$ cat src/rtl/scroll_pkg.sv
// Shared types and default geometry for the scrolling message window.
package scroll_pkg;
  localparam int unsigned ADDR_W = 6;
  localparam int unsigned DATA_W = 4;
  localparam int unsigned DIGITS = 8;
  localparam int unsigned WIN_W  = DIGITS * DATA_W;

  typedef enum logic [1:0] {IDLE, WAIT_STEP, READ, SHIFT} scroll_state_t;
endpackage

$ cat src/rtl/scroll_window_if.sv
// Control, BRAM read port and display signals of the scroll window.
interface scroll_window_if
  import scroll_pkg::*;
#(
  parameter int unsigned ADDR_W = scroll_pkg::ADDR_W,
  parameter int unsigned DATA_W = scroll_pkg::DATA_W,
  parameter int unsigned DIGITS = scroll_pkg::DIGITS
);
  logic                       start;
  logic                       en;
  logic [ADDR_W-1:0]          msg_len;
  logic                       rd_en;
  logic [ADDR_W-1:0]          rd_addr;
  logic [DATA_W-1:0]          rd_data;
  logic [DIGITS*DATA_W-1:0]   window;
  logic                       shifted;
  logic                       wrap;

  modport master (
    output start, en, msg_len, rd_data,
    input  rd_en, rd_addr, window, shifted, wrap
  );

  modport slave (
    input  start, en, msg_len, rd_data,
    output rd_en, rd_addr, window, shifted, wrap
  );
endinterface

$ cat src/rtl/step_prescaler.sv
// Mod-STEP_M step counter with clear and enable; tc_c marks the enabled terminal cycle.
module step_prescaler #(
  parameter int unsigned STEP_M = 100000000
) (
  input  logic clk,
  input  logic reset,
  input  logic clear,
  input  logic en,
  output logic tc_c
);
  localparam int unsigned CNT_W = (STEP_M > 1) ? $clog2(STEP_M) : 1;

  logic [CNT_W-1:0] count;

  assign tc_c = en && (count == CNT_W'(STEP_M - 1));

  always_ff @(posedge clk) begin
    if (!reset) begin
      count <= '0;
    end else if (clear) begin
      count <= '0;
    end else if (en) begin
      count <= tc_c ? '0 : count + 1'b1;
    end
  end
endmodule

$ cat src/rtl/scroll_window.sv
// Steps through the nibble message in BRAM and shifts each nibble into the display window.
module scroll_window
  import scroll_pkg::*;
#(
  parameter int unsigned ADDR_W = scroll_pkg::ADDR_W,
  parameter int unsigned DATA_W = scroll_pkg::DATA_W,
  parameter int unsigned DIGITS = scroll_pkg::DIGITS,
  parameter int unsigned STEP_M = 100000000
) (
  input logic            clk,
  input logic            reset,
  scroll_window_if.slave bus
);
  localparam int unsigned WIN_BITS = DIGITS * DATA_W;

  scroll_state_t         state, state_nxt;
  logic [ADDR_W-1:0]     ptr;
  logic [WIN_BITS-1:0]   window_q;
  logic [ADDR_W-1:0]     rd_addr_q;
  logic                  rd_en_q, shifted_q, wrap_q;
  logic                  tc_c;
  logic                  rd_en_nxt, shift_c, wrap_c;

  // Prescaler runs in every active state so steps stay STEP_M cycles apart.
  step_prescaler #(.STEP_M(STEP_M)) u_prescaler (
    .clk   (clk),
    .reset (reset),
    .clear (bus.start),
    .en    (bus.en && (state != IDLE)),
    .tc_c  (tc_c)
  );

  always_ff @(posedge clk) begin
    if (!reset) state <= IDLE;
    else        state <= state_nxt;
  end

  // Next state; start overrides everything and drops any read in flight.
  always_comb begin
    state_nxt = state;
    rd_en_nxt = 1'b0;
    shift_c   = 1'b0;
    wrap_c    = 1'b0;
    case (state)
      IDLE:      state_nxt = IDLE;
      WAIT_STEP: if (tc_c) state_nxt = READ;
      READ:      state_nxt = SHIFT;
      SHIFT:     state_nxt = WAIT_STEP;
      default:   state_nxt = IDLE;
    endcase
    if (bus.start) begin
      state_nxt = WAIT_STEP;
    end else if (state == SHIFT) begin
      shift_c = 1'b1;
      wrap_c  = (ptr >= bus.msg_len);
    end
    rd_en_nxt = (state_nxt == READ);
  end

  always_ff @(posedge clk) begin
    if (!reset) begin
      ptr       <= '0;
      window_q  <= '0;
      rd_addr_q <= '0;
      rd_en_q   <= 1'b0;
      shifted_q <= 1'b0;
      wrap_q    <= 1'b0;
    end else begin
      rd_en_q   <= rd_en_nxt;
      shifted_q <= shift_c;
      wrap_q    <= wrap_c;
      if (rd_en_nxt) rd_addr_q <= ptr;
      if (bus.start) begin
        window_q <= '0;
        ptr      <= '0;
      end else if (shift_c) begin
        window_q <= {window_q[WIN_BITS-DATA_W-1:0], bus.rd_data};
        ptr      <= wrap_c ? '0 : ptr + 1'b1;
      end
    end
  end

  assign bus.rd_en   = rd_en_q;
  assign bus.rd_addr = rd_addr_q;
  assign bus.window  = window_q;
  assign bus.shifted = shifted_q;
  assign bus.wrap    = wrap_q;
endmodule

$ cat src/flat_wrapper.sv
// flat-port wrapper written by rule: the top's interface ports become plain ports
module scroll_window_flat import scroll_pkg::*;
#(
  parameter int unsigned ADDR_W = scroll_pkg::ADDR_W,
  parameter int unsigned DATA_W = scroll_pkg::DATA_W,
  parameter int unsigned DIGITS = scroll_pkg::DIGITS,
  parameter int unsigned STEP_M = 100000000
)
  (clk, reset, bus_start, bus_en, bus_msg_len, bus_rd_data, bus_rd_en, bus_rd_addr, bus_window, bus_shifted, bus_wrap);
  scroll_window_if #(.ADDR_W(ADDR_W), .DATA_W(DATA_W), .DIGITS(DIGITS)) bus_i ();
  input logic clk;
  input logic reset;
  input wire logic [$bits(bus_i.start)-1:0] bus_start;
  input wire logic [$bits(bus_i.en)-1:0] bus_en;
  input wire logic [$bits(bus_i.msg_len)-1:0] bus_msg_len;
  input wire logic [$bits(bus_i.rd_data)-1:0] bus_rd_data;
  output wire logic [$bits(bus_i.rd_en)-1:0] bus_rd_en;
  output wire logic [$bits(bus_i.rd_addr)-1:0] bus_rd_addr;
  output wire logic [$bits(bus_i.window)-1:0] bus_window;
  output wire logic [$bits(bus_i.shifted)-1:0] bus_shifted;
  output wire logic [$bits(bus_i.wrap)-1:0] bus_wrap;
  assign bus_i.start = bus_start;
  assign bus_i.en = bus_en;
  assign bus_i.msg_len = bus_msg_len;
  assign bus_i.rd_data = bus_rd_data;
  assign bus_rd_en = bus_i.rd_en;
  assign bus_rd_addr = bus_i.rd_addr;
  assign bus_window = bus_i.window;
  assign bus_shifted = bus_i.shifted;
  assign bus_wrap = bus_i.wrap;
  scroll_window #(.ADDR_W(ADDR_W), .DATA_W(DATA_W), .DIGITS(DIGITS), .STEP_M(STEP_M)) u_core (.clk(clk), .reset(reset), .bus(bus_i));
endmodule
$ cat config.mk
export PLATFORM = ihp-sg13g2
export DESIGN_NAME = scroll_window_flat
export DESIGN_NICKNAME = d
export VERILOG_FILES = /design/src/rtl/scroll_pkg.sv /design/src/rtl/scroll_window_if.sv /design/src/rtl/step_prescaler.sv /design/src/rtl/scroll_window.sv /design/src/flat_wrapper.sv
export SDC_FILE = /design/constraint.sdc
export NUM_CORES = 1
export LEC_CHECK = 0
export BUFFER_PORTS_ARGS = -buffer_cell sg13g2_buf_2
export CORE_ASPECT_RATIO = 1.2
export CORE_MARGIN = 25
export CORE_UTILIZATION = 57
export DETAILED_ROUTE_END_ITERATION = 12
export PLACE_DENSITY = 0.88
export SLEW_MARGIN = 20
export SYNTH_ARGS = -nofsm -noshare
export SYNTH_HDL_FRONTEND = slang
export SYNTH_HIERARCHICAL = 1
export SYNTH_SLANG_ARGS = --single-unit
$ cat constraint.sdc
create_clock -name clk -period 2 [get_ports clk]
set_clock_uncertainty 0.1 [all_clocks]
set_input_delay 0.3 -clock clk [delete_from_list [all_inputs] [get_ports clk]]
set_output_delay 0.3 -clock clk [all_outputs]
set_load 0.01 [all_outputs]
== Yosys cells after proc, flatten, opt, wreduce, memory -nomap -nowiden ==
Index checks and enable logic that the tools add are counted.
Word-level totals
  register bits after elaboration: 76
  input bits: 14
  output and inout port bits: 41
  logic and storage cells: 31
Cells by class
  add/sub/neg operators: 2
  $lt $le $gt $ge: 1
  equality and inequality tests: 5
  muxes and demuxes: 9
  bitwise gates (word level): 1
  reductions and logical operators: 5
Operators by type and width (number)
  adder 27 x 1 -> 27 bit, second input constant: 1
  equality test 27 bit, second input constant: 1
  two-way mux 27 bit: 1
  one-hot mux 2 bit (4 select lines): 1
  adder 6 x 1 -> 6 bit, second input constant: 1
  equality test 2 bit, second input constant: 3
  >= comparator 6 bit: 1
  two-way mux 6 bit: 1
  two-way mux 1 bit: 4
  two-way mux 2 bit: 2
  equality test 2 x 1 -> 1 bit, second input constant: 1
  logical AND 1 bit: 2
  logical NOT 2 bit: 1
  nonzero test 2 bit: 1
  OR reduction 2 bit: 1
  NOT 1 bit: 1

== Depth between registers and ports, before layout ==
Gate-level depths: netlist of the first run.
  word-level depth: 7
  gate-level depth with buffers: 11

== Modules after synthesis ==
The synthesis of the first run kept the hierarchy.
By module, submodules not included
  scroll_window: instances 1, cells each 234, area an instance 4047.9 um^2, seq. area each 2400.5 um^2
  step_prescaler: instances 1, cells each 160, area an instance 2649.0 um^2, seq. area each 1322.7 um^2

== Least setup slack after synthesis of the first run ==
Ideal clock, no wire load.
  path type: in2reg
  start point: input bus_en
  end point: register u_core.rd_addr_q[0], in the netlist u_core/bus.rd_addr[0]
  data arrival time: 1518 ps
  slack: 266 ps
  stages on the path: 10
  cells stage by stage: o21ai_1 -> inv_1 -> nand4_1 -> or3_2 -> buf_4 -> nor2_1 -> nand3_1 -> buf_1 -> mux2_1 -> and2_1
Between the ends
  word-level cells in the longest chain between the ends: 6
Ends and longest elaborated chain
  start: declaration: RTL line flat_wrapper.sv:14  | input wire logic [$bits(bus_i.en)-1:0] bus_en;
  logical AND 1 bit: RTL line scroll_window.sv:29  | .en (bus.en && (state != IDLE)),
  logical AND 1 bit: RTL line step_prescaler.sv:15  | assign tc_c = en && (count == CNT_W'(STEP_M - 1));
  net u_core.tc_c: RTL line scroll_window.sv:21  | logic tc_c;
  two-way mux 2 bit: RTL line scroll_window.sv:46  | WAIT_STEP: if (tc_c) state_nxt = READ;
  one-hot mux 2 bit (4 select lines): RTL line scroll_window.sv:44  | case (state)
  two-way mux 2 bit: RTL line scroll_window.sv:51  | if (bus.start) begin
  equality test 2 bit: RTL line scroll_window.sv:57  | rd_en_nxt = (state_nxt == READ);
  end signal: assignment: RTL line scroll_window.sv:72  | if (rd_en_nxt) rd_addr_q <= ptr;
  end: declaration: RTL line scroll_window.sv:19  | logic [ADDR_W-1:0] rd_addr_q;
The timed path passes the listed nets, and every way through them passes these cells.
A chain may end at the register's enable or synchronous reset.

== Final worst setup path of the first run ==
  start point: register u_core.u_prescaler.count[22]
  end point: register u_core.rd_addr_q[3], in the netlist u_core/bus.rd_addr[3]
Between the ends
  word-level cells in the longest chain between the ends: 6
Ends and longest elaborated chain
  start: declaration: RTL line step_prescaler.sv:13  | logic [CNT_W-1:0] count;
  start signal: assignment: RTL line step_prescaler.sv:23  | count <= tc_c ? '0 : count + 1'b1;
  equality test 27 bit: RTL line step_prescaler.sv:15
  logical AND 1 bit: RTL line step_prescaler.sv:15
  net u_core.tc_c: RTL line scroll_window.sv:21
  two-way mux 2 bit: RTL line scroll_window.sv:46
  one-hot mux 2 bit (4 select lines): RTL line scroll_window.sv:44
  two-way mux 2 bit: RTL line scroll_window.sv:51
  equality test 2 bit: RTL line scroll_window.sv:57
The timed path passes the listed nets, and every way through them passes these cells.

==> results by group, run 1 <==
Logic synthesis
  • Largest area contributor in the netlist: dfrbpq_1
  • Top-count cell post-synth: nand2_1
  • Sequential share of the synthesized area: 0.5560
  • Top FF cell, synth: dfrbpq_1
  • Post-synthesis cell count: 394
  • Synth top cells by count: 84 x nand2_1, 76 x dfrbpq_1, 46 x a21oi_1
  • Synth top area cells: dfrbpq_1 56%, nand2_1 9.1%, a21oi_1 6.2%, nor2_1 3.3%, xor2_1 3.3%
  • XOR/XNOR share of the synthesized area: 0.05419
  • Post-synth top area share: 0.5560
  • Simple-gate share of the synthesized area: 0.2558
  • Yosys reg bits: 76
  • Avg Inst Size Synth: 17.00 µm²
  • Compound-cell area share of the yosys netlist: 0.07965
  • Largest family of logic cells by synthesized area: simple AND/OR/NAND/NOR gates
  • Ys Warns: 5
  • Mux contribution to synthesized area: 0.01897
  • Distinct cells, synth: 33
  • Mapped Area: between 0.006 and 0.007 mm²

CTS
  • Clock Path Buffers: 2
  • Clk slew on worst S/H paths: 0.03 ns
  • H-tree depth: 4
  • Post-CTS setup repair buffer count: 0
  • Clock Latency Late Sink: 0.34 ns
  • Hold-fix buffers, CTS: 0
  • Clock Sinks: 76
  • TritonCTS buffer count: 17
  • Clock Tree Root: buf_4
  • CTS tree: done
  • Post-CTS resize count: 0

Timing
  • Rel. slew slack: 0.8492
  • Worst hold slack: 0.04325 ns
  • RSZ-0062 raised after global routing: false
  • Final Hold Fails: 0
  • Sum Neg Setup Slack: 0 ns
  • Worst slew pin tran: between 0.3 and 0.4 ns
  • Min cycle time layout: 1.854 ns
  • F_max: roughly 540 MHz
  • Final setup viols: 0
  • Slew Viols, Final: 0
  • Final Cycle Share: 0.9268
  • Max-fanout violation count: 1

Worst setup path
  • Worst Path Buf+Inv: 0
  • Largest fanout on the critical path: 7
  • Critical Path Start Type: flip-flop
  • CP Cell Sequence: nand3_1 -> nor4_1 -> nand2_1 -> nor2_1 -> nand3_1 -> mux2_1 -> and2_1
  • CP Data Arrival Time: 1.97 ns
  • Crit-path max cell delay: approximately 0.36 ns
  • Top Family by Delay on Critical Path: simple AND/OR/NAND/NOR gates
  • CP dominant cell by count: nand3_1
  • CP max-delay cell: nand3_1
  • Worst setup EP type: flip-flop
  • Critical path type: reg -> reg
  • Critical path required time: 2.12 ns

Floorplan
  • Die area: ~0.025 mm²
  • Top Ports: between 50 and 60
  • Area of the core: 0.01153 mm²
  • Tap cells: 0
  • Core Rows: 31
  • Initial core utilization: 0.5808
  • Die Wd: ~150 µm
  • Die H: 168.7 µm

Run
  • Max Cap Violations: 0

Power
  • Pwr dens: about 380 mW/mm²
  • Worst vdd ir: 3.582 mV
  • Pleak: 0.2498 µW

Hold path
  • HP Class: in -> reg

Detailed routing
  • Drt via density: ~5.7
  • Violation count after the first detailed-route iteration: 212
  • Detailed Route WL: 12.43 mm
  • DR WL/cell: 22.64 µm
  • Metal3 WL post-DR: 4.569 mm
  • Final ANT Viol Nets: 0
  • DRC viols: 0
  • Total number of vias: around 3100
  • Metal2 Wirelength: 7.196 mm
  • WL Metal4: 647 µm
  • First-pass detailed-route iteration total: 4

Global routing
  • Largest net degree at the start of global routing: 17
  • Grt total ovfl: 0
  • Initial antenna violation count: 0
  • Number of global-route vias before repair: 3041
  • Total Routing Usage GR: 0.07015
  • Global-route wire length before repair: 19.71 mm

Run status
  • Failing checks: max-fanout violations
  • Status: finished with violations

Layout
  • Fillers: about 540
  • Fin nets: ~560
  • Area growth from synthesis to layout: 21.54%
  • Fraction of layout cells with a size suffix above 1: 0.1366
  • ANT cells: 0

Placed design
  • IO buf count: 54
  • Gpl congestion: 0.5347
  • DP HPWL: 9.563 mm
per-stage QoR:
step             util  instances  instance area [µm²]  setup WS [ns]  total power [µW]
5_1_grt        0.7059        549                 8139       0.001708              3205
2_1_floorplan       -        468                 7234         0.2662              2117
3_3_place_gp   0.6700        528                 7726         0.2190              2131
6_report       0.7059        549                 8139         0.1464              3118
3_5_place_dp   0.6700        528                 7726         0.1354              2133
4_1_cts        0.7059        549                 8139         0.1815              3129
per-layer routing:
layer   GRT usage  share of wire
Metal2     0.1969           0.58
Metal3    0.09431           0.37
Metal4  0.0009101          0.052
Metal5          0         0.0010
kinds of logic (layout without fill, tap and decap cells):
| group | count (synthesis) | in the layout |
|---|---|---|
| simple gates | 200 | 200 |
| flops | 76 | 76 |
| compound gates | 56 | 56 |
| buf+inv | 28 | 109 |
| xor+xnor | 25 | 25 |
| mux | 7 | 7 |
| other cells | 2 | 76 |
flip-flops by register name (all words and copies together) (netlist names):
signal and count:
u_core/bus.rd_addr 6, u_core/bus.wrap 1, u_core/ptr 6, u_core/bus.rd_en 1, u_core/bus.shifted 1, u_core/state 2, u_core/u_prescaler/count 27, u_core/bus.window 32
worst register-to-register path, stage delays in order, from the launching register on:
cell,delay [ns]
dfrbpq_1,0.24
nand3_1,0.17
nor4_1,0.27
nand2_1,0.16
nor2_1,0.13
nand3_1,0.36
mux2_1,0.22
and2_1,0.09
cell usage in the layout, fill, tap and decap left out, types with 7 or more instances in the layout:
cell type / instances
dfrbpq_1: 76
mux2_1: 7
inv_1: 16
nor3_1: 13
buf_2: 54
xnor2_1: 10
xor2_1: 15
nor2_1: 30
nand4_1: 18
buf_1: 22
nand2_1: 84
tiehi: 76
and2_1: 13
a21oi_1: 46
nand2b_1: 10
buf_8: 16
nand3_1: 13
final timing paths:
check | end | slack [ns] | from | depth (start not counted)
setup / recovery | u_core/bus.rd_addr[3] | 0.15 | u_core/u_prescaler/count[22] | 7
hold / removal | u_core/bus.window[0] | 0.04 | bus_rd_data[0] | 3
setup reg to reg | u_core/bus.rd_addr[3] | 0.15 | u_core/u_prescaler/count[22] | 7
hold reg to reg | u_core/bus.window[29] | 0.20 | u_core/bus.window[29] | 2
power by group:
part / switching (µW) / internal (µW)
logic: 42.5 / 14.3
registers: 2.10 / 2060
clock network: 394 / 609
total: 438 / 2680
cell type report:
type                    instances  area [µm²]  area share
clock buffers                  17       391.9     0.04815
clock inverters                 4       21.77    0.002675
inverters                      12       65.32    0.008025
multi-input cells             288        2736      0.3362
flip-flops and latches         76        3723      0.4574
tie cells                      76       551.6     0.06777
repair buffers                 76       649.6     0.07980
(Power assumes the default switching activity.)
==> run 2: changes to the inputs <==
- BUFFER_PORTS_ARGS: -buffer_cell sg13g2_buf_2 -> unset
- CORE_UTILIZATION: 57 -> 62
- DONT_BUFFER_PORTS: unset -> 1
- PLACE_DENSITY: 0.88 -> 0.84
- TNS_END_PERCENT: unset -> 10
==> run 2 against run 1 <==
The run still ends with max-fanout violations unresolved. Global-route usage increased by 0.12 points. Utilization increased by 4.4 points. Via count decreased by 6.0%. Count of clock-buffer cells in the layout unchanged. Wire length decreased by 6.7%. Sequential power about the same. Combinational power decreased by 8.3%. Critical endpoint is now u_core/bus.rd_addr[0]. Non-clock buffer count decreased by 49.
==> results by group, run 2 (same netlist as run 1, synthesis figures left out) <==
Floorplan
  • Tap cells: 0
  • Area of the core: 0.01031 mm²
  • Core Rows: 29
  • Die Wd: 144.9 µm
  • Top Ports: 55
  • Die H: 163.9 µm
  • Die area: around 0.024 mm²
  • Initial core utilization: 0.6494

Hold path
  • Hold EP: u_core/state[0]
  • Hold path cells: 2
  • Hold Startpoint: bus_start
  • HP Class: in -> reg

Detailed routing
  • DR WL/cell: around 23 µm
  • Drt via density: 5.898
  • Detailed Route WL: 11.59 mm
  • Violation count after the first detailed-route iteration: between 200 and 250
  • Final ANT Viol Nets: 0
  • Total number of vias: 2949
  • DRC viols: 0
  • First-pass detailed-route iteration total: 4

Layout
  • Area growth from synthesis to layout: 15.44%
  • Non-Filler Instances: 500
  • Fraction of layout cells with a size suffix above 1: 0.04200
  • Fin nets: just over 500
  • Most frequent cells in the layout: 84 x nand2_1, 76 x dfrbpq_1, 76 x tiehi
  • Commonest non-fill, non-tap cell in the layout: nand2_1
  • Design area: around 0.0077 mm²
  • Fillers: about 450
  • ANT cells: 0
  • Max FFs per register: 32

Global routing
  • Global-route wire length before repair: 19.38 mm
  • Total Routing Usage GR: 0.07134
  • Initial antenna violation count: 0
  • Largest net degree at the start of global routing: 17
  • Grt total ovfl: 0
  • Number of global-route vias before repair: just under 3000

CTS
  • Post-CTS resize count: 0
  • CTS tree: done
  • Clock Tree Root: buf_4
  • Clock Sinks: between 70 and 80
  • Post-CTS setup repair buffer count: 0
  • Clk slew on worst S/H paths: 0.03 ns
  • Clock Path Buffers: 2
  • TritonCTS buffer count: 17
  • Clock Latency Late Sink: about 0.33 ns
  • H-tree depth: 4

Worst setup path
  • Reg2Reg Depth: 9
  • Reg2reg start: u_core/state[0]
  • RR Endpoint: u_core/bus.rd_addr[0]
  • Worst setup EP type: flip-flop
  • Crit-path max cell delay: 0.25 ns
  • CP Cell Sequence: o21ai_1 -> inv_1 -> nand4_1 -> or3_2 -> nor2_1 -> nand3_1 -> buf_1 -> mux2_1 -> and2_1
  • R2R Setup Slk: 0.28 ns
  • Worst Path Buf+Inv: 2
  • Critical path type: reg -> reg
  • Critical Path Start Type: flip-flop
  • Largest fanout on the critical path: 8
  • CP Data Arrival Time: 1.83 ns
  • Critical path required time: 2.11 ns
  • Top Family by Delay on Critical Path: simple AND/OR/NAND/NOR gates
  • CP max-delay cell: dfrbpq_1

Timing
  • Sum Neg Setup Slack: 0 ns
  • Final Cycle Share: 0.8576
  • Setup ws final: 0.2848 ns
  • Worst slew pin tran: ~0.36 ns
  • Min cycle time layout: 1.715 ns
  • F_max: 583.0 MHz
  • Final setup viols: 0
  • Rel. slew slack: 0.8583
  • Slew Viols, Final: 0
  • Final Hold Fails: 0
  • Max-fanout violation count: 1
  • RSZ-0062 raised after global routing: false

Placed design
  • IO buf count: 0
  • Number of instances in the placed design: 474
  • Post-place setup slack: 0.2906 ns
  • Gpl congestion: roughly 0.47
  • DP Area: 0.007236 mm²
  • DP HPWL: 8.985 mm

Run
  • Max Cap Violations: 0

Run status
  • Status: finished with violations
  • Failing checks: max-fanout violations

Power
  • Power, Total: 3107 µW
  • Pwr dens: 401.9 mW/mm²
  • Pleak: 0.1956 µW
  • Worst vdd ir: approximately 6.4 mV
==> run 2: power by group <==
group	internal, µW	switching (µW)
logic	13.3	38.8
clock network	608	388
registers	2060	2.05
total	2680	429
==> run 2: stage by stage <==
stage	utilization	hold WS, ns
finish	0.7496	0.02370
global route	0.7496	0.008221
CTS	0.7496	0.01870
detailed placement	0.7016	0.2256
global placement	0.7016	0.2202
floorplan	-	0.1922
==> run 2: repair_timing <==
| action | CTS | global route |
|---|---|---|
| hold endpoints to repair | 13 | 0 |
| endpoints found under the setup margin | 0 | 0 |
| hold buffers | 5 | 0 |
==> run 2: worst max path at each step <==
stage,startpoint,end,cells after the start
after global placement,bus_en,u_core/u_prescaler/count[21],8
after detailed placement,bus_en,u_core/bus.rd_addr[0],9
after global routing,u_core/state[0],u_core/bus.rd_addr[5],9
after CTS,u_core/state[0],u_core/bus.rd_addr[0],9
after floorplan,bus_en,u_core/bus.rd_addr[0],10
final,u_core/state[0],u_core/bus.rd_addr[0],9
==> run 2: cell type report <==
class	instances	area, µm²	area share
multi-input combinational	288	2736	0.3539
clock buffer	17	391.9	0.05069
clock inverter	4	21.77	0.002816
inverter	12	65.32	0.008449
sequential	76	3723	0.4816
tie	76	551.6	0.07134
timing repair buffer	27	241.3	0.03121
==> run 2: routing by layer <==
metal / track usage / vias to the layer above / wire (µm)
Metal4: 0.001567 / 0 / 591
Metal5: 0 / - / 0
Metal2: 0.2009 / 1310 / 6626
Metal3: 0.09695 / 104 / 4371
Metal1: - / 1535 / -
==> run 3: changes to the inputs <==
==> constraint.sdc (replaced) <==
create_clock -name clk -period 2 [get_ports clk]
set_clock_uncertainty 0.1 [all_clocks]
set_input_delay 0.1 -clock clk [delete_from_list [all_inputs] [get_ports clk]]
set_output_delay 0.1 -clock clk [all_outputs]
set_load 0.01 [all_outputs]
==> run 3 against run 2 <==
The flow still finishes with violations (max-fanout violations). Hold slack gained 0.071 ns. Wire length grew 4.0%. Combinational power grew 16%. Critical endpoint is now u_core/ptr[0]. Largest power group unchanged.
==> results by group, run 3 (same netlist as run 1, synthesis figures left out) <==
CTS
  • Clock Sinks: 76
  • Post-CTS resize count: 0
  • Clock Path Buffers: 2
  • CTS tree: done
  • Clock Latency Late Sink: ~0.33 ns
  • Hold-fix buffers, CTS: 13
  • Clk slew on worst S/H paths: 0.03 ns
  • H-tree depth: 4
  • TritonCTS buffer count: 17
  • Clock Tree Root: buf_4
  • Post-CTS setup repair buffer count: 0

Detailed routing
  • First-pass detailed-route iteration total: 4
  • Drt via density: slightly below 6
  • Total number of vias: 3029
  • DR WL/cell: 23.64 µm
  • Violation count after the first detailed-route iteration: 211
  • DRC viols: 0
  • Final ANT Viol Nets: 0
  • Detailed Route WL: 12.06 mm

Layout
  • Most frequent cells in the layout: 84 x nand2_1, 76 x dfrbpq_1, 76 x tiehi
  • Fraction of layout cells with a size suffix above 1: 0.04118
  • Register Area: about 0.0037 mm²
  • Fin nets: 522
  • ANT cells: 0
  • Area growth from synthesis to layout: 17.61%
  • Commonest non-fill, non-tap cell in the layout: nand2_1
  • Area taken by multi-input logic gates: between 0.002 and 0.003 mm²
  • Fillers: 430
  • Max FFs per register: 32

Floorplan
  • Area of the core: slightly above 0.01 mm²
  • Core Rows: 29
  • Die Wd: 144.9 µm
  • Top Ports: 55
  • Initial core utilization: 0.6494
  • Die area: 0.02374 mm²
  • Tap cells: 0
  • Die H: approximately 160 µm

Global routing
  • Total Routing Usage GR: 0.07164
  • Number of global-route vias before repair: between 2000 and 3000
  • Grt total ovfl: 0
  • Largest net degree at the start of global routing: 17
  • Initial antenna violation count: 0
  • Global-route wire length before repair: around 19 mm

Worst setup path
  • Reg2Reg Depth: 6
  • Crit-path max cell delay: 0.45 ns
  • Largest fanout on the critical path: 5
  • CP dominant cell by count: dlygate4sd3_1
  • Critical path required time: 2.10 ns
  • Reg2reg start: u_core/ptr[2]
  • CP Data Arrival Time: 1.87 ns
  • Critical Path Start Type: flip-flop
  • Top Family by Delay on Critical Path: buffers and inverters
  • Worst Path Buf+Inv: 2
  • CP max-delay cell: dlygate4sd3_1
  • CP Cell Sequence: nand2b_1 -> a221oi_1 -> dlygate4sd3_1 -> a21oi_1 -> dlygate4sd3_1 -> nor3_1
  • RR Endpoint: u_core/ptr[0]
  • R2R Setup Slk: 0.23 ns
  • Worst setup EP type: flip-flop
  • Critical path type: reg -> reg

Timing
  • Slew Viols, Final: 0
  • Rel. slew slack: 0.8461
  • Final Hold Fails: 0
  • Final Cycle Share: 0.8835
  • Max-fanout violation count: 1
  • RSZ-0062 raised after global routing: false
  • Min cycle time layout: 1.767 ns
  • Worst slew pin tran: just under 0.4 ns
  • Sum Neg Setup Slack: 0 ns
  • Setup ws final: 0.2329 ns
  • F_max: 565.9 MHz
  • Final setup viols: 0

Power
  • Worst vdd ir: 4.949 mV
  • Pleak: 0.1927 µW
  • Pwr dens: 396.3 mW/mm²
  • Power, Total: approximately 3100 µW

Placed design
  • Gpl congestion: 0.4735
  • Post-place setup slack: 0.3249 ns
  • DP HPWL: 8.889 mm
  • IO buf count: 0

Hold path
  • HP Class: in -> reg
  • Hold path cells: 4
  • Hold EP: u_core/ptr[2]
  • Hold Startpoint: bus_msg_len[4]

Run status
  • Status: finished with violations
  • Failing checks: max-fanout violations

Run
  • Max Cap Violations: 0
## run 3: changes by cell type in the layout (fill, tap and decap cells not counted), sizes merged
cell | previous run | this run
buf | 39 | 41
dlygate4sd3 | 5 | 13
## run 3: area by class of cell
class | count | share of cell area
clock buffer | 17 | 0.04976
clock inverter | 4 | 0.002764
inverter | 12 | 0.008293
multi-input combinational | 288 | 0.3474
sequential | 76 | 0.4727
tie | 76 | 0.07003
timing repair buffer | 37 | 0.04907
## run 3: where the power goes
part	internal (µW)	total (µW)	switching (µW)
combinational	18.6	60.3	41.6
sequential	2060	2060	2.23
clock	608	1000	393
total	2680	3120	437
## run 3: through the flow
step,area (µm²),hold WS [ns],cells,util
2_1_floorplan,7234,0.1057,468,-
3_3_place_gp,7243,0.09444,475,0.7023
3_5_place_dp,7243,0.09557,475,0.7023
4_1_cts,7869,0.05792,509,0.7630
5_1_grt,7876,0.07617,510,0.7637
6_report,7876,0.09501,510,0.7637
## run 3: tightest hold or removal path, delay by kind of cell
kind	cells	cell delay (ns)
and+or+nand+nor	3	0.25
AOI/OAI and AO/OA	1	0.10
## run 3: layer usage
layer   up-vias  track usage  routed length, µm  part of all wire
Metal1     1558            -                  -                 -
Metal2     1344       0.2033               6878              0.57
Metal3      125      0.09563               4425              0.37
Metal4        2     0.002350                730             0.061
Metal5        -            0                 20            0.0017
## run 3: worst max path at each step
stage	slack [ns]	endpoint	start	cells past startpoint
finish	0.23	u_core/ptr[0]	u_core/ptr[2]	6
global route	0.08	u_core/bus.rd_addr[3]	u_core/state[1]	9
CTS	0.29	u_core/bus.rd_addr[5]	u_core/u_prescaler/count[13]	8
detailed placement	0.32	u_core/bus.rd_addr[3]	u_core/u_prescaler/count[13]	8
global placement	0.37	u_core/u_prescaler/count[12]	u_core/state[0]	9
floorplan	0.30	u_core/bus.rd_addr[0]	u_core/state[0]	11
